File: src/rtl/otter_cu_fsm.sv
// ---------------------------------------------------------------------------
// otter_cu_fsm
//
// Multicycle control-unit state machine for the OTTER RV32I core.
// Each instruction is sequenced as FETCH -> EXEC (-> WB for loads), with an
// optional INTR cycle inserted at an instruction boundary. The FSM drives the
// write enables for the PC, register file, data memory and CSR file, and the
// immediate-type select for the immediate-generator mux.
//
// Loads and stores wait in EXEC for MEM_RDY. An 8-bit wait counter bounds
// that wait to MEM_TIMEOUT cycles. When the bound is reached the access is
// abandoned with a MEM_ERR pulse, and the PC still advances.
//
// Ports
//   CLK        in   system clock; all state updates on the rising edge
//   RST_N      in   asynchronous active-low reset
//   OPCODE     in   [6:0]  IR[6:0] of the current instruction
//   FUNCT3     in   [2:0]  IR[14:12]
//   INTR       in   level interrupt request
//   INT_EN     in   mstatus.MIE; an interrupt is taken only when this is 1
//   MEM_RDY    in   data memory has completed the load/store
//   PC_WE      out  PC register write enable
//   RF_WE      out  register file write enable
//   MEM_RDEN1  out  instruction memory read
//   MEM_RDEN2  out  data memory read
//   MEM_WE2    out  data memory write
//   CSR_WE     out  CSR write (csrrw)
//   INT_TAKEN  out  interrupt entry: PC loads mtvec, mepc is saved
//   MRET_EXEC  out  mret: PC loads mepc
//   ILLEGAL    out  one-cycle pulse, unsupported opcode/funct3 in EXEC
//   MEM_ERR    out  one-cycle pulse, load/store timeout
//   IMM_SEL    out  [2:0] 0=I 1=S 2=B 3=U 4=J; nonzero only in EXEC
//   DBG_STATE  out  [2:0] current FSM state encoding (debug observation)
//
// Handshake: the data-memory request (MEM_RDEN2 / MEM_WE2) is held high on
// every EXEC cycle of a load/store until MEM_RDY is sampled high in the same
// cycle. That cycle completes the access. Nothing is latched from MEM_RDY
// across cycles.
// ---------------------------------------------------------------------------
module otter_cu_fsm #(
    parameter int MEM_TIMEOUT = 15
) (
    input  logic       CLK,
    input  logic       RST_N,
    input  logic [6:0] OPCODE,
    input  logic [2:0] FUNCT3,
    input  logic       INTR,
    input  logic       INT_EN,
    input  logic       MEM_RDY,
    output logic       PC_WE,
    output logic       RF_WE,
    output logic       MEM_RDEN1,
    output logic       MEM_RDEN2,
    output logic       MEM_WE2,
    output logic       CSR_WE,
    output logic       INT_TAKEN,
    output logic       MRET_EXEC,
    output logic       ILLEGAL,
    output logic       MEM_ERR,
    output logic [2:0] IMM_SEL,
    output logic [2:0] DBG_STATE
);

    // RV32I major opcodes
    localparam logic [6:0] OPC_LOAD   = 7'b0000011;
    localparam logic [6:0] OPC_OP_IMM = 7'b0010011;
    localparam logic [6:0] OPC_AUIPC  = 7'b0010111;
    localparam logic [6:0] OPC_STORE  = 7'b0100011;
    localparam logic [6:0] OPC_OP     = 7'b0110011;
    localparam logic [6:0] OPC_LUI    = 7'b0110111;
    localparam logic [6:0] OPC_BRANCH = 7'b1100011;
    localparam logic [6:0] OPC_JALR   = 7'b1100111;
    localparam logic [6:0] OPC_JAL    = 7'b1101111;
    localparam logic [6:0] OPC_SYSTEM = 7'b1110011;

    // Immediate-type select encodings
    localparam logic [2:0] IMM_I = 3'd0;
    localparam logic [2:0] IMM_S = 3'd1;
    localparam logic [2:0] IMM_B = 3'd2;
    localparam logic [2:0] IMM_U = 3'd3;
    localparam logic [2:0] IMM_J = 3'd4;

    // SYSTEM funct3 values
    localparam logic [2:0] F3_PRIV   = 3'b000;  // mret
    localparam logic [2:0] F3_CSRRW  = 3'b001;

    // The timeout fires when the counter reaches this value. The counter
    // starts at 0 on EXEC entry, so the limit falls on the MEM_TIMEOUT-th
    // waiting cycle.
    localparam logic [7:0] WAIT_LAST = 8'(MEM_TIMEOUT - 1);

    typedef enum logic [2:0] {
        ST_INIT  = 3'd0,
        ST_FETCH = 3'd1,
        ST_EXEC  = 3'd2,
        ST_WB    = 3'd3,
        ST_INTR  = 3'd4
    } state_t;

    state_t     state_q, state_d;
    logic [7:0] wait_cnt_q, wait_cnt_d;

    logic       instr_end;   // this cycle is the last of the instruction
    logic       wait_limit;  // wait counter has reached its last allowed value

    assign wait_limit = (wait_cnt_q == WAIT_LAST);
    assign DBG_STATE  = state_q;

    // -----------------------------------------------------------------------
    // State and wait-counter registers
    // -----------------------------------------------------------------------
    always_ff @(posedge CLK or negedge RST_N) begin
        if (!RST_N) begin
            state_q    <= ST_INIT;
            wait_cnt_q <= 8'd0;
        end else begin
            state_q    <= state_d;
            wait_cnt_q <= wait_cnt_d;
        end
    end

    // -----------------------------------------------------------------------
    // Next-state and output decode
    // -----------------------------------------------------------------------
    always_comb begin
        state_d    = state_q;
        wait_cnt_d = wait_cnt_q;
        instr_end  = 1'b0;
        PC_WE      = 1'b0;
        RF_WE      = 1'b0;
        MEM_RDEN1  = 1'b0;
        MEM_RDEN2  = 1'b0;
        MEM_WE2    = 1'b0;
        CSR_WE     = 1'b0;
        INT_TAKEN  = 1'b0;
        MRET_EXEC  = 1'b0;
        ILLEGAL    = 1'b0;
        MEM_ERR    = 1'b0;
        IMM_SEL    = IMM_I;

        unique case (state_q)
            ST_INIT: begin
                state_d = ST_FETCH;
            end

            ST_FETCH: begin
                MEM_RDEN1  = 1'b1;
                wait_cnt_d = 8'd0;   // every EXEC entry starts a fresh wait
                state_d    = ST_EXEC;
            end

            ST_EXEC: begin
                unique case (OPCODE)
                    OPC_LOAD, OPC_OP_IMM, OPC_JALR: IMM_SEL = IMM_I;
                    OPC_STORE:                      IMM_SEL = IMM_S;
                    OPC_BRANCH:                     IMM_SEL = IMM_B;
                    OPC_LUI, OPC_AUIPC:             IMM_SEL = IMM_U;
                    OPC_JAL:                        IMM_SEL = IMM_J;
                    default:                        IMM_SEL = IMM_I;
                endcase

                unique case (OPCODE)
                    OPC_OP, OPC_OP_IMM, OPC_LUI, OPC_AUIPC, OPC_JAL, OPC_JALR: begin
                        RF_WE     = 1'b1;
                        PC_WE     = 1'b1;
                        instr_end = 1'b1;
                    end

                    // Taken/not-taken is chosen by the datapath PC mux.
                    OPC_BRANCH: begin
                        PC_WE     = 1'b1;
                        instr_end = 1'b1;
                    end

                    OPC_STORE: begin
                        MEM_WE2 = 1'b1;
                        if (MEM_RDY) begin
                            PC_WE     = 1'b1;
                            instr_end = 1'b1;
                        end else if (wait_limit) begin
                            MEM_ERR   = 1'b1;
                            PC_WE     = 1'b1;
                            instr_end = 1'b1;
                        end else begin
                            wait_cnt_d = wait_cnt_q + 8'd1;
                        end
                    end

                    // A successful load retires in WB, so the PC is not
                    // written here. A timed-out load skips WB entirely.
                    OPC_LOAD: begin
                        MEM_RDEN2 = 1'b1;
                        if (MEM_RDY) begin
                            state_d = ST_WB;
                        end else if (wait_limit) begin
                            MEM_ERR   = 1'b1;
                            PC_WE     = 1'b1;
                            instr_end = 1'b1;
                        end else begin
                            wait_cnt_d = wait_cnt_q + 8'd1;
                        end
                    end

                    OPC_SYSTEM: begin
                        PC_WE     = 1'b1;
                        instr_end = 1'b1;
                        if (FUNCT3 == F3_CSRRW) begin
                            CSR_WE = 1'b1;
                            RF_WE  = 1'b1;
                        end else if (FUNCT3 == F3_PRIV) begin
                            MRET_EXEC = 1'b1;
                        end else begin
                            ILLEGAL = 1'b1;
                        end
                    end

                    // Unsupported opcode: skip over it with no side effects.
                    default: begin
                        ILLEGAL   = 1'b1;
                        PC_WE     = 1'b1;
                        instr_end = 1'b1;
                    end
                endcase
            end

            ST_WB: begin
                RF_WE     = 1'b1;
                PC_WE     = 1'b1;
                instr_end = 1'b1;
            end

            // Always returns to FETCH, so at least one instruction runs
            // between two interrupt entries.
            ST_INTR: begin
                INT_TAKEN = 1'b1;
                PC_WE     = 1'b1;
                state_d   = ST_FETCH;
            end

            default: begin
                state_d = ST_INIT;
            end
        endcase

        // Interrupts are only taken at an instruction boundary.
        if (instr_end) begin
            state_d = (INTR && INT_EN) ? ST_INTR : ST_FETCH;
        end
    end

endmodule

File: config.mk
export PLATFORM = asap7
export DESIGN_NAME = otter_cu_fsm
export DESIGN_NICKNAME = d
export VERILOG_FILES = /design/src/rtl/otter_cu_fsm.sv
export SDC_FILE = /design/constraint.sdc
export NUM_CORES = 1
export LEC_CHECK = 0
export BUFFER_PORTS_ARGS = -buffer_cell BUFx2_ASAP7_75t_R
export CAP_MARGIN = 40
export CORE_MARGIN = 1
export CORE_UTILIZATION = 40
export CORNER = TC
export CTS_CLUSTER_DIAMETER = 30
export CTS_CLUSTER_SIZE = 40
export DETAILED_ROUTE_END_ITERATION = 7
export PLACE_DENSITY_LB_ADDON = 0.1
export REMOVE_ABC_BUFFERS = 1
export SLEW_MARGIN = 20
export SYNTH_ARGS = -nofsm -noshare
export SYNTH_HDL_FRONTEND = slang
export SYNTH_SLANG_ARGS = --single-unit
File: constraint.sdc
# times in ps, capacitances in fF
create_clock -name CLK -period 560 [get_ports CLK]
set_input_delay 112 -clock CLK [delete_from_list [all_inputs] [get_ports CLK]]
set_output_delay 112 -clock CLK [all_outputs]
set_load 1 [all_outputs]
File: asap7_excerpts/config.mk
# Excerpt of asap7/config.mk
# A value set with ?= is a default, which the design's own settings replace.
export DONT_USE_CELLS          = *x1p*_ASAP7* *xp*_ASAP7*
export DONT_USE_CELLS          += SDF* ICG*
export MIN_ROUTING_LAYER       ?= M2
export MIN_CLK_ROUTING_LAYER   ?= M4
export MAX_ROUTING_LAYER       ?= M7
File: asap7_excerpts/tech.lef
# Excerpt of asap7/lef/asap7_tech_1x_201209.lef
LAYER M2
  TYPE ROUTING ;
  DIRECTION HORIZONTAL ;
  WIDTH 0.018 ;
  PITCH 0.045 0.036 ;
END M2
LAYER M3
  TYPE ROUTING ;
  DIRECTION VERTICAL ;
  PITCH 0.036 ;
  WIDTH 0.018 ;
END M3
LAYER M4
  TYPE ROUTING ;
  DIRECTION HORIZONTAL ;
  PITCH 0.048 ;
  WIDTH 0.024 ;
END M4
LAYER M5
  TYPE ROUTING ;
  DIRECTION VERTICAL ;
  PITCH 0.048 ;
  WIDTH 0.024 ;
END M5
LAYER M6
  TYPE ROUTING ;
  DIRECTION HORIZONTAL ;
  PITCH 0.064 ;
  WIDTH 0.032 ;
END M6
LAYER M7
  TYPE ROUTING ;
  DIRECTION VERTICAL ;
  PITCH 0.064 ;
  WIDTH 0.032 ;
  TYPE ROUTING ;
  DIRECTION VERTICAL ;
END M7
# Excerpt of asap7/lef/asap7sc7p5t_28_R_1x_220121a.lef
SITE asap7sc7p5t
  CLASS CORE ;
  SIZE 0.054 BY 0.270 ;
END asap7sc7p5t
File: asap7_excerpts/setRC.tcl
# Excerpt of asap7/setRC.tcl
# kohm/um and fF/um, for estimates until the routed wires are extracted.
set_layer_rc -layer M2 -resistance 4.62311E-02 -capacitance 1.84542E-01
set_layer_rc -layer M3 -resistance 3.63251E-02 -capacitance 1.53955E-01
set_layer_rc -layer M4 -resistance 2.03083E-02 -capacitance 1.89434E-01
set_layer_rc -layer M5 -resistance 1.93005E-02 -capacitance 1.71593E-01
set_layer_rc -layer M6 -resistance 1.18619E-02 -capacitance 1.76146E-01
set_layer_rc -layer M7 -resistance 1.25311E-02 -capacitance 1.47030E-01
set_wire_rc -signal -resistance 3.23151E-02 -capacitance 1.73323E-01
set_wire_rc -clock -resistance 5.13971E-02 -capacitance 1.44549E-01
File: asap7_excerpts/cells.lib
/* An excerpt, not the whole library; the values are those that the flow read. Cells: for some kinds
   of gate, the type with the most total area after synthesis (run 1). It also covers part of the
   worst setup path after layout (run 1). Delay tables are given for some arcs of that path, cut to
   the rows and columns near its slews and loads. All files have the units and conditions of the
   first. Other cells, attributes and tables are omitted. */
/* asap7/lib/NLDM/asap7sc7p5t_INVBUF_RVT_TT_nldm_220122.lib.gz */
library (asap7sc7p5t_INVBUF_RVT_TT_nldm_211120) {
  delay_model : table_lookup;
  capacitive_load_unit (1,ff);
  leakage_power_unit : "1pW";
  time_unit : "1ps";
  voltage_unit : "1V";
  nom_temperature : 25;
  nom_voltage : 0.7;
  operating_conditions (PVT_0P7V_25C) {
    process : 1;
    temperature : 25;
    voltage : 0.7;
  }
  lu_table_template (delay_template_7x7_x1) {
    variable_1 : input_net_transition;
    variable_2 : total_output_net_capacitance;
  }
  cell (BUFx2_ASAP7_75t_R) {
    area : 0.0729;
    pin (Y) {
      direction : output;
      function : "A";
      timing () {
        related_pin : "A";
        timing_sense : positive_unate;
        timing_type : combinational;
        cell_rise (delay_template_7x7_x1) {
          index_1 ("5, 10");
          index_2 ("1.44, 2.88, 5.76");
          values ( \
            "17.1391, 20.4947, 26.5415", \
            "18.9382, 22.2233, 28.3809" \
          );
        }
      }
    }
    pin (A) {
      direction : input;
      capacitance : 0.534279;
      rise_capacitance : 0.534279;
      fall_capacitance : 0.53423;
    }
  }
  cell (INVx1_ASAP7_75t_R) {
    area : 0.04374;
    leakage_power () {
      value : 51.1588;
    }
    pin (Y) {
      direction : output;
      function : "!A";
    }
    pin (A) {
      direction : input;
      capacitance : 0.619928;
      rise_capacitance : 0.619928;
      fall_capacitance : 0.619647;
    }
  }
}
/* asap7/lib/NLDM/asap7sc7p5t_SEQ_RVT_TT_nldm_220123.lib */
library (asap7sc7p5t_SEQ_RVT_TT_nldm_220123) {
  cell (DFFASRHQNx1_ASAP7_75t_R) {
    area : 0.37908;
    leakage_power () {
      value : 288.555;
    }
    pin (QN) {
      direction : output;
      function : "IQN";
    }
    pin (CLK) {
      direction : input;
      capacitance : 0.462899;
      rise_capacitance : 0.462899;
      fall_capacitance : 0.461096;
    }
    pin (D) {
      direction : input;
      capacitance : 0.561679;
      rise_capacitance : 0.561679;
      fall_capacitance : 0.558755;
    }
    pin (RESETN) {
      direction : input;
      capacitance : 0.73979;
      rise_capacitance : 0.73979;
      fall_capacitance : 0.737324;
    }
    pin (SETN) {
      direction : input;
      capacitance : 1.07945;
      rise_capacitance : 1.07724;
      fall_capacitance : 1.07945;
    }
    ff (IQN,IQNN) {
      clear : "!SETN";
      clocked_on : "CLK";
      next_state : "!D";
      preset : "!RESETN";
    }
  }
}
/* asap7/lib/NLDM/asap7sc7p5t_SIMPLE_RVT_TT_nldm_211120.lib.gz */
library (asap7sc7p5t_SIMPLE_RVT_TT_nldm_211120) {
  lu_table_template (delay_template_7x7_x1) {
    variable_1 : input_net_transition;
    variable_2 : total_output_net_capacitance;
  }
  cell (NAND2x1_ASAP7_75t_R) {
    area : 0.08748;
    pin (Y) {
      direction : output;
      function : "(!A) + (!B)";
      timing () {
        related_pin : "A";
        timing_sense : negative_unate;
        timing_type : combinational;
        cell_fall (delay_template_7x7_x1) {
          index_1 ("5, 10, 20, 40");
          index_2 ("1.44, 2.88, 5.76");
          values ( \
            "9.5856, 13.7298, 21.9732", \
            "10.9406, 15.108, 23.3538", \
            "13.1409, 17.5877, 25.8649", \
            "16.3091, 21.5071, 30.6774" \
          );
        }
      }
    }
    pin (A) {
      direction : input;
      capacitance : 0.990183;
      rise_capacitance : 0.990183;
      fall_capacitance : 0.953971;
    }
    pin (B) {
      direction : input;
      capacitance : 0.990331;
      rise_capacitance : 0.988843;
      fall_capacitance : 0.990331;
    }
  }
  cell (NOR2x1_ASAP7_75t_R) {
    area : 0.08748;
    leakage_power () {
      value : 82.0628;
    }
    pin (Y) {
      direction : output;
      function : "(!A * !B)";
      timing () {
        related_pin : "B";
        timing_sense : negative_unate;
        timing_type : combinational;
        cell_rise (delay_template_7x7_x1) {
          index_1 ("10, 20, 40, 80");
          index_2 ("0.72, 1.44, 2.88");
          values ( \
            "9.71345, 12.7294, 18.3724", \
            "12.2779, 15.8252, 21.623", \
            "15.6756, 20.4139, 27.8606", \
            "19.9003, 26.358, 36.3008" \
          );
        }
      }
    }
    pin (A) {
      direction : input;
      capacitance : 1.00136;
      rise_capacitance : 0.963743;
      fall_capacitance : 1.00136;
    }
    pin (B) {
      direction : input;
      capacitance : 1.01718;
      rise_capacitance : 1.01718;
      fall_capacitance : 1.01471;
    }
  }
  cell (OR2x2_ASAP7_75t_R) {
    area : 0.08748;
    pin (Y) {
      direction : output;
      function : "(A) + (B)";
      timing () {
        related_pin : "A";
        timing_sense : positive_unate;
        timing_type : combinational;
        cell_rise (delay_template_7x7_x1) {
          index_1 ("5, 10, 20, 40");
          index_2 ("1.44, 2.88");
          values ( \
            "18.6901, 22.0981", \
            "20.4722, 23.8963", \
            "23.8738, 27.2537", \
            "29.8404, 33.2585" \
          );
        }
      }
    }
    pin (A) {
      direction : input;
      capacitance : 0.506717;
      rise_capacitance : 0.495458;
      fall_capacitance : 0.506717;
    }
    pin (B) {
      direction : input;
      capacitance : 0.520764;
      rise_capacitance : 0.520764;
      fall_capacitance : 0.519559;
    }
  }
  cell (OR3x1_ASAP7_75t_R) {
    area : 0.08748;
    leakage_power () {
      value : 98.7865;
    }
    pin (Y) {
      direction : output;
      function : "(A) + (B) + (C)";
    }
    pin (A) {
      direction : input;
      capacitance : 0.591509;
      rise_capacitance : 0.591509;
      fall_capacitance : 0.589412;
    }
    pin (B) {
      direction : input;
      capacitance : 0.553062;
      rise_capacitance : 0.541743;
      fall_capacitance : 0.553062;
    }
    pin (C) {
      direction : input;
      capacitance : 0.553348;
      rise_capacitance : 0.540973;
      fall_capacitance : 0.553348;
    }
  }
  cell (OR4x1_ASAP7_75t_R) {
    area : 0.10206;
    pin (Y) {
      direction : output;
      function : "(A) + (B) + (C) + (D)";
      timing () {
        related_pin : "C";
        timing_sense : positive_unate;
        timing_type : combinational;
        cell_fall (delay_template_7x7_x1) {
          index_1 ("20, 40");
          index_2 ("0.72, 1.44, 2.88");
          values ( \
            "39.0437, 43.1296, 49.7185", \
            "42.902, 46.9748, 53.553" \
          );
        }
      }
    }
    pin (A) {
      direction : input;
      capacitance : 0.596175;
      rise_capacitance : 0.596175;
      fall_capacitance : 0.592498;
    }
    pin (B) {
      direction : input;
      capacitance : 0.551855;
      rise_capacitance : 0.541074;
      fall_capacitance : 0.551855;
    }
    pin (C) {
      direction : input;
      capacitance : 0.547777;
      rise_capacitance : 0.537029;
      fall_capacitance : 0.547777;
    }
    pin (D) {
      direction : input;
      capacitance : 0.567232;
      rise_capacitance : 0.554792;
      fall_capacitance : 0.567232;
    }
  }
  cell (OR5x1_ASAP7_75t_R) {
    area : 0.11664;
    pin (Y) {
      direction : output;
      function : "(A) + (B) + (C) + (D) + (E)";
      timing () {
        related_pin : "E";
        timing_sense : positive_unate;
        timing_type : combinational;
        cell_fall (delay_template_7x7_x1) {
          index_1 ("20, 40");
          index_2 ("0.72, 1.44, 2.88");
          values ( \
            "48.4148, 52.9409, 60.2208", \
            "51.6454, 56.1852, 63.4548" \
          );
        }
      }
    }
    pin (A) {
      direction : input;
      capacitance : 0.516661;
      rise_capacitance : 0.516661;
      fall_capacitance : 0.515297;
    }
    pin (B) {
      direction : input;
      capacitance : 0.469667;
      rise_capacitance : 0.458156;
      fall_capacitance : 0.469667;
    }
    pin (C) {
      direction : input;
      capacitance : 0.468006;
      rise_capacitance : 0.456165;
      fall_capacitance : 0.468006;
    }
    pin (D) {
      direction : input;
      capacitance : 0.468636;
      rise_capacitance : 0.457041;
      fall_capacitance : 0.468636;
    }
    pin (E) {
      direction : input;
      capacitance : 0.505944;
      rise_capacitance : 0.493509;
      fall_capacitance : 0.505944;
    }
  }
}
The excerpt's cells in the synthesized netlist (run 1):

Instances and area
* DFFASRHQNx1: number 11, total area 4.170 µm²
* OR3x1: number 10, total area 0.875 µm²
* INVx1: number 17, total area 0.744 µm²
* NOR2x1: number 8, total area 0.700 µm²
* OR4x1: number 6, total area 0.612 µm²
* NAND2x1: number 6, total area 0.525 µm²
* OR2x2: number 3, total area 0.262 µm²
* OR5x1: number 1, total area 0.117 µm²
* BUFx2: number 1, total area 0.073 µm²
* other types (18): number 46, total area 4.986 µm²
* all cells: number 109, total area 13.064 µm²

Cell delays on the worst setup path of the routed design (run 1):

Extracted parasitics: loads include the wires, and delays are computed at the effective capacitance, not at the whole load.

* path type: input to output
* arrival at the input port: 112.0 ps

Arc by arc
* BUFx2: timing arc A to Y, edges rise to rise, input wire delay 0.0 ps, input slew 0.1 ps, output load 3.52 fF, cell delay 19.9 ps, arrival at the output 132.0 ps
* NAND2x1: timing arc A to Y, edges rise to fall, input wire delay 0.5 ps, input slew 19.9 ps, output load 2.37 fF, cell delay 15.9 ps, arrival at the output 148.4 ps
* OR4x1: timing arc C to Y, edges fall to fall, input wire delay 0.2 ps, input slew 20.2 ps, output load 2.49 fF, cell delay 47.8 ps, arrival at the output 196.4 ps
* OR5x1: timing arc E to Y, edges fall to fall, input wire delay 0.3 ps, input slew 27.0 ps, output load 2.15 fF, cell delay 57.5 ps, arrival at the output 254.3 ps
* NOR2x1: timing arc B to Y, edges fall to rise, input wire delay 0.2 ps, input slew 27.1 ps, output load 1.12 fF, cell delay 15.7 ps, arrival at the output 270.1 ps
* OR2x2: timing arc A to Y, edges rise to rise, input wire delay 0.1 ps, input slew 18.7 ps, output load 0.55 fF, cell delay 21.3 ps, arrival at the output 291.5 ps
* BUFx2: timing arc A to Y, edges rise to rise, input wire delay 0.0 ps, input slew 7.4 ps, output load 1.14 fF, cell delay 17.3 ps, arrival at the output 308.8 ps

* arrival: 308.9 ps
* required time: 448.0 ps
* setup slack: 139.1 ps

==> results.py, run 1 <==
metrics = {
    "worst_setup_path": {
        "worst_path_largest_cell_delay_ps": 58,
        "crit_required_ps": 448,
        "critical_path_class": "in2out",
        "startpoint_type": "input pin",
        "path_max_fanout": 4,
        "worstPathBufferInverterCount": 2,
        "crit_family": "simple AND/OR/NAND/NOR gates",
        "cp-end-kind": "output port",
        "crit_arrival_ps": 309,
        "slowest_stage": "OR5x1",
        "cpMostUsedCell": "BUFx2",
        "crit_path_cell_trace": "BUFx2, NAND2x1, OR4x1, OR5x1, NOR2x1, OR2x2, BUFx2",
    },
    "finish": {
        "num-fill-cells": 181,
        "n_antenna_cell": 0,
        "syn_to_final_growth_pct": 28.5,
        "fin_cells": 190,
        "drive_gt1_share_pct": 36.7,
        "nNetsFinal": 166,
    },
    "pwr": {
        "powerDensity_mw_per_mm2": 4370,
        "p_leak_nw": 12.6,
        "max-vdd-ir-drop_v": 0.00279,
    },
    "die": {
        "coreArea_sq_um": 30.6,
        "std_cell_rows": 20,
        "start_util_pct": 42.7,
        "ios": 31,
        "die_x_microns": 7.71,
        "die_y_microns": 7.71,
        "die_area_sq_um": 59.5,
    },
    "clock_tree": {
        "cts_num_sinks": 11,
        "cts-root-buf": "BUFx2",
        "post-cts-setup-buffers": 0,
        "h-tree-depth": 1,
        "clock_path_buffers": 2,
        "cts_resized": 0,
        "clock_latency_ps": 40,
        "cts_tree": "built",
        "hold_buffers": 0,
        "clk_transition_reported_paths_ps": 21,
        "numCtsBuffers": 3,
    },
    "detailed_routing": {
        "wl_per_cell_microns": 1.41,
        "vias": 1129,
        "wl_microns": 267,
        "drc": 0,
        "vias_per_cell": 5.94,
        "dr.pass1.iters": 2,
        "ant_nets": 0,
        "drtIter0Drc": 36,
    },
    "global_routing": {
        "grt-ovfl-total": 0,
        "grt_max_degree": 14,
        "grt_first_pass_wirelength_microns": 440,
        "grt_pass1_vias": 1060,
        "grt_use_total_pct": 5.60,
    },
    "logic_synthesis": {
        "synth_seq_cells": 11,
        "synth_top_area_share_pct": 31.9,
        "synth_area_leaders": "DFFASRHQNx1 32%, OR3x1 6.7%, INVx1 5.7%",
        "synth_xor_area_share_pct": 2.46,
        "synthArstFlopShare_pct": 100,
        "synth-simple-area-share_pct": 40.2,
        "synthDistinctLibCells": 27,
        "synth_compound_area_share_pct": 16.6,
        "yosysMostFrequentCell": "INVx1",
        "synth_area_sq_um": 13.1,
        "ys_warn_count": 1,
        "synth_cells": 109,
        "syn_avg_cell_area_sq_um": 0.120,
        "dominantRegCellSynth": "DFFASRHQNx1",
        "synth-adder-area-share_pct": 0,
        "yosysSeqAreaShare_pct": 31.9,
        "ys_top_cells_by_count": "17 x INVx1, 11 x DFFASRHQNx1, 10 x OR3x1",
        "synth_comb_area_leader": "simple AND/OR/NAND/NOR gates",
        "yosys.area.top_type": "DFFASRHQNx1",
    },
    "worst_hold_path": {
        "min_path_type": "in2async",
    },
    "timing": {
        "finalCritPeriodShare_pct": 75.2,
        "fmax_mhz": 2380,
        "setup_viol": 0,
        "maxSlewHeadroom_pct": 67.0,
        "final_max_slew_viol_count": 0,
        "fin_crit_ps": 421,
        "fin_setup_tns_ps": 0,
        "clock_skew_ps": 2.18,
        "rsz0062_at_grt": "no",
        "tightest_slew_ps": 106,
        "hold_viol": 0,
    },
    "placement": {
        "dp.cells": 186,
        "dp_hpwl_microns": 215,
        "place.port_buffers": 30,
        "gp_congestion": 0.498,
    },
    "flow_run": {
        "drv_cap": 0,
    },
    "run_status": {
        "status": "complete, no violations",
    },
}
## layer usage
| metal | share of wire (%) | track usage, % | routed length (microns) | vias up |
|---|---|---|---|---|
| M1 | - | - | - | 450 |
| M4 | 11 | 2.94 | 30 | 21 |
| M3 | 43 | 10.2 | 115 | 69 |
| M7 | 0 | 0 | 0 | - |
| M6 | 0 | 0 | 0 | 0 |
| M5 | 4.9 | 1.29 | 13 | 0 |
| M2 | 40 | 13.2 | 108 | 589 |
## power by group
part | internal, mW | switching, mW
combinational | 0.0162 | 0.0205
clock | 0.00723 | 0.00775
sequential | 0.0181 | 0.00351
## final timing paths
check	slack (ps)	start	end	cells past startpoint
min in group CLK	81	wait_cnt_q[5]	wait_cnt_q[5]	2
worst max-delay path	139	OPCODE[6]	RF_WE	7
worst min register to register	81	wait_cnt_q[5]	wait_cnt_q[5]	2
max in group asynchronous	475	RST_N	DBG_STATE[1]	1
worst min-delay path	68	RST_N	wait_cnt_q[0]	1
worst max register to register	252	DBG_STATE[2]	wait_cnt_q[5]	5
## layout by cell type, fill, tap and decap left out, drive strengths merged, types with 2 or more instances in the layout
| master | synthesis | layout |
|---|---|---|
| BUF | 3 | 34 |
| INV | 17 | 17 |
| DFFASRHQN | 11 | 11 |
| TIEHI | 1 | 11 |
| OR3 | 10 | 10 |
| AND3 | 9 | 9 |
| NOR2 | 8 | 8 |
| AND2 | 7 | 7 |
| NAND2 | 6 | 6 |
| OR4 | 6 | 6 |
| OAI21 | 6 | 6 |
| AO21 | 4 | 4 |
| AND5 | 3 | 3 |
| OR2 | 3 | 3 |
| OA211 | 3 | 3 |
| AND4 | 2 | 2 |
| OA21 | 2 | 2 |
| XOR2 | 2 | 2 |
## cell families after synthesis
kind of cell,count (synthesis)
simple gates,56
other cells,1
buf+inv,20
xor+xnor,2
flops,11
compound gates,19
## registers in the layout, summed over array words and instances, names as in the netlist
name,count
wait_cnt_q,8
DBG_STATE,3
## area by class of cell
class | instances | area (sq um) | share of cell area (%)
Multi-Input combinational cell | 77 | 7.74 | 46.1
Sequential cell | 11 | 4.17 | 24.8
Clock buffer | 4 | 0.292 | 1.74
Tap cell | 40 | 1.17 | 6.95
Tie cell | 11 | 0.481 | 2.87
Inverter | 17 | 0.744 | 4.43
Timing Repair Buffer | 30 | 2.19 | 13.0
## stage by stage
step / power [mW] / util, % / setup WS (ps) / instance area, sq um / hold WS, ps
after global placement: 0.0589 / 53.9 / 141 / 16.5 / 80.1
final: 0.0733 / 54.8 / 139 / 16.8 / 68.4
after detailed placement: 0.0591 / 53.9 / 138 / 16.5 / 81.8
after floorplan: 0.0456 / - / 183 / 13.1 / 76.9
after global routing: 0.0769 / 54.8 / 131 / 16.8 / 67.8
after CTS: 0.0742 / 54.8 / 138 / 16.8 / 68.3
Note: power is estimated with default switching activity, not from simulation.
==> run 2, diff against run 1 <==
--- a/config.mk
+++ b/config.mk
@@ -5,6 +5,7 @@
 export SDC_FILE = /design/constraint.sdc
 export NUM_CORES = 1
 export LEC_CHECK = 0
+export ABC_AREA = 1
 export BUFFER_PORTS_ARGS = -buffer_cell BUFx2_ASAP7_75t_R
 export CAP_MARGIN = 40
 export CORE_MARGIN = 1
==> constraint.sdc (replaced) <==
# times in ps, capacitances in fF
create_clock -name CLK -period 430 [get_ports CLK]
set_input_delay 86 -clock CLK [delete_from_list [all_inputs] [get_ports CLK]]
set_output_delay 86 -clock CLK [all_outputs]
set_load 1 [all_outputs]
==> run 2 against run 1 <==
Compared with the run above: worst setup slack worse by 78 ps; area after synthesis is 34% higher; critical endpoint unchanged; largest cell class unchanged; critical path type is now reg2out; cell count rose by 27%.
==> results.py, run 2 <==
metrics = {
    "global_routing": {
        "grt_first_pass_wirelength_microns": 551,
        "grt_use_total_pct": 5.69,
        "grt_max_degree": 12,
        "grt_pass1_vias": 1322,
        "grt-ovfl-total": 0,
    },
    "worst_setup_path": {
        "critical_path_class": "reg2out",
        "path_max_fanout": 9,
        "crit_arrival_ps": 283,
        "crit_family": "simple AND/OR/NAND/NOR gates",
        "worst_path_largest_cell_delay_ps": 85,
        "cp-end-kind": "output port",
        "crit_required_ps": 344,
        "crit_path_cell_trace": "NOR3x2, INVx6, NOR3x1, NAND3x1, OAI21x1, BUFx2",
        "slowest_stage": "DFFASRHQNx1",
        "worstPathBufferInverterCount": 2,
        "startpoint_type": "flip-flop",
    },
    "clock_tree": {
        "cts_num_sinks": 11,
        "clock_path_buffers": 2,
        "numCtsBuffers": 3,
        "cts-root-buf": "BUFx2",
        "h-tree-depth": 1,
        "post-cts-setup-buffers": 0,
        "clock_latency_ps": 41,
        "cts_tree": "built",
        "clk_transition_reported_paths_ps": 23,
        "hold_buffers": 0,
        "cts_resized": 0,
    },
    "detailed_routing": {
        "dr.pass1.iters": 3,
        "vias": 1366,
        "drtIter0Drc": 17,
        "wl_microns": 336,
        "wl_m2_microns": 126,
        "vias_per_cell": 5.64,
        "ant_nets": 0,
        "drc": 0,
        "wl_m3_microns": 162,
        "m4_length_microns": 24,
        "wl_per_cell_microns": 1.39,
    },
    "logic_synthesis": {
        "yosysSeqAreaShare_pct": 23.9,
        "syn_avg_cell_area_sq_um": 0.115,
        "ys_top_cells_by_count": "25 x NOR2x1, 23 x INVx1, 22 x NAND2x1",
        "synth_area_leaders": "DFFASRHQNx1 24%, NOR2x1 13%, OAI21x1 11%",
        "ys_warn_count": 1,
        "synth_top_area_share_pct": 23.9,
        "synthDistinctLibCells": 25,
        "dominantRegCellSynth": "DFFASRHQNx1",
        "yosysMostFrequentCell": "NOR2x1",
        "synth_area_sq_um": 17.5,
        "yosys.area.top_type": "DFFASRHQNx1",
        "synthArstFlopShare_pct": 100,
        "synth_seq_cells": 11,
        "synth_cells": 152,
    },
    "die": {
        "die_y_microns": 8.61,
        "coreArea_sq_um": 42.3,
        "std_cell_rows": 24,
        "ios": 31,
        "die_x_microns": 8.61,
        "die_area_sq_um": 74.0,
        "start_util_pct": 41.2,
    },
    "finish": {
        "layout_commonest_cell": "BUFx2",
        "nNetsFinal": 210,
        "top_register": "wait_cnt_q",
        "num-fill-cells": 245,
        "largest_reg_flops": 8,
        "syn_to_final_growth_pct": 23.7,
        "n_antenna_cell": 0,
        "layout_common_cells": "34 x BUFx2, 25 x NOR2x1, 23 x INVx1",
        "drive_gt1_share_pct": 29.9,
    },
    "placement": {
        "dp_hpwl_microns": 288,
        "gp_congestion": 0.492,
        "place.port_buffers": 30,
    },
    "timing": {
        "final_max_slew_viol_count": 0,
        "fmax_mhz": 2710,
        "maxSlewHeadroom_pct": 68.3,
        "finalCritPeriodShare_pct": 85.8,
        "setup_viol": 0,
        "rsz0062_at_grt": "no",
        "hold_viol": 0,
        "fin_crit_ps": 369,
        "tightest_slew_ps": 102,
        "clock_skew_ps": 3.25,
        "fin_setup_tns_ps": 0,
    },
    "worst_hold_path": {
        "min_path_type": "in2async",
    },
    "flow_run": {
        "drv_cap": 0,
    },
    "pwr": {
        "power_uw": 134,
        "max-vdd-ir-drop_v": 0.00140,
        "powerDensity_mw_per_mm2": 6190,
        "p_leak_nw": 16.3,
    },
    "run_status": {
        "status": "complete, no violations",
    },
}
==> run 2: path summary, 6_finish.rpt <==
path / from / endpoint / slack (ps) / cells past startpoint
setup reg to reg: DBG_STATE[1] / wait_cnt_q[0] / 142 / 5
min in group CLK: wait_cnt_q[1] / wait_cnt_q[1] / 71 / 1
setup / recovery: DBG_STATE[1] / RF_WE / 61 / 6
hold reg to reg: wait_cnt_q[1] / wait_cnt_q[1] / 71 / 1
max in group asynchronous: RST_N / wait_cnt_q[5] / 370 / 1
hold / removal: RST_N / wait_cnt_q[2] / 42 / 1
==> run 2: area by class of cell <==
type	count	area, sq um	area share (%)
repair buffers	30	2.19	10.1
well taps	48	1.40	6.48
clock buffers	4	0.292	1.35
tie cells	11	0.481	2.23
multi-input cells	112	11.7	54.4
flip-flops and latches	11	4.17	19.3
inverters	26	1.33	6.14
==> run 2: cells by family (layout without fill, tap and decap cells) <==
group,after synthesis,after routing,share of synthesized area [%]
compound gates,31,31,20.1
xor+xnor,1,1,0.919
buf+inv,28,60,8.60
flops,11,11,23.9
other cells,1,11,0.251
simple gates,80,80,46.3
==> run 2: per-layer routing <==
| metal | part of all wire (%) | GRT usage [%] | up-vias |
|---|---|---|---|
| M7 | 0 | 0 | - |
| M6 | 0 | 0 | 0 |
| M5 | 6.5 | 2.59 | 0 |
| M4 | 7.1 | 2.08 | 25 |
| M3 | 48 | 11.0 | 71 |
| M2 | 38 | 12.0 | 721 |
| M1 | - | - | 549 |
==> run 2: report_power, final <==
part,switching [mW],internal [mW],total (mW)
Combinational,0.0516,0.0281,0.0797
Sequential,0.00863,0.0255,0.0341
Clock,0.0105,0.00942,0.0199
Total,0.0707,0.0630,0.134
==> run 2: through the flow <==
step	instances	hold slack, ps	instance area [sq um]	utilization, %	worst slack [ps]
after floorplan	160	64.8	17.7	-	136
after global placement	238	71.2	21.3	50.3	91.3
after detailed placement	238	71.8	21.3	50.3	88.4
after CTS	242	41.6	21.6	51.0	58.7
after global routing	242	41.6	21.6	51.0	48.6
final	242	42.2	21.6	51.0	61.2
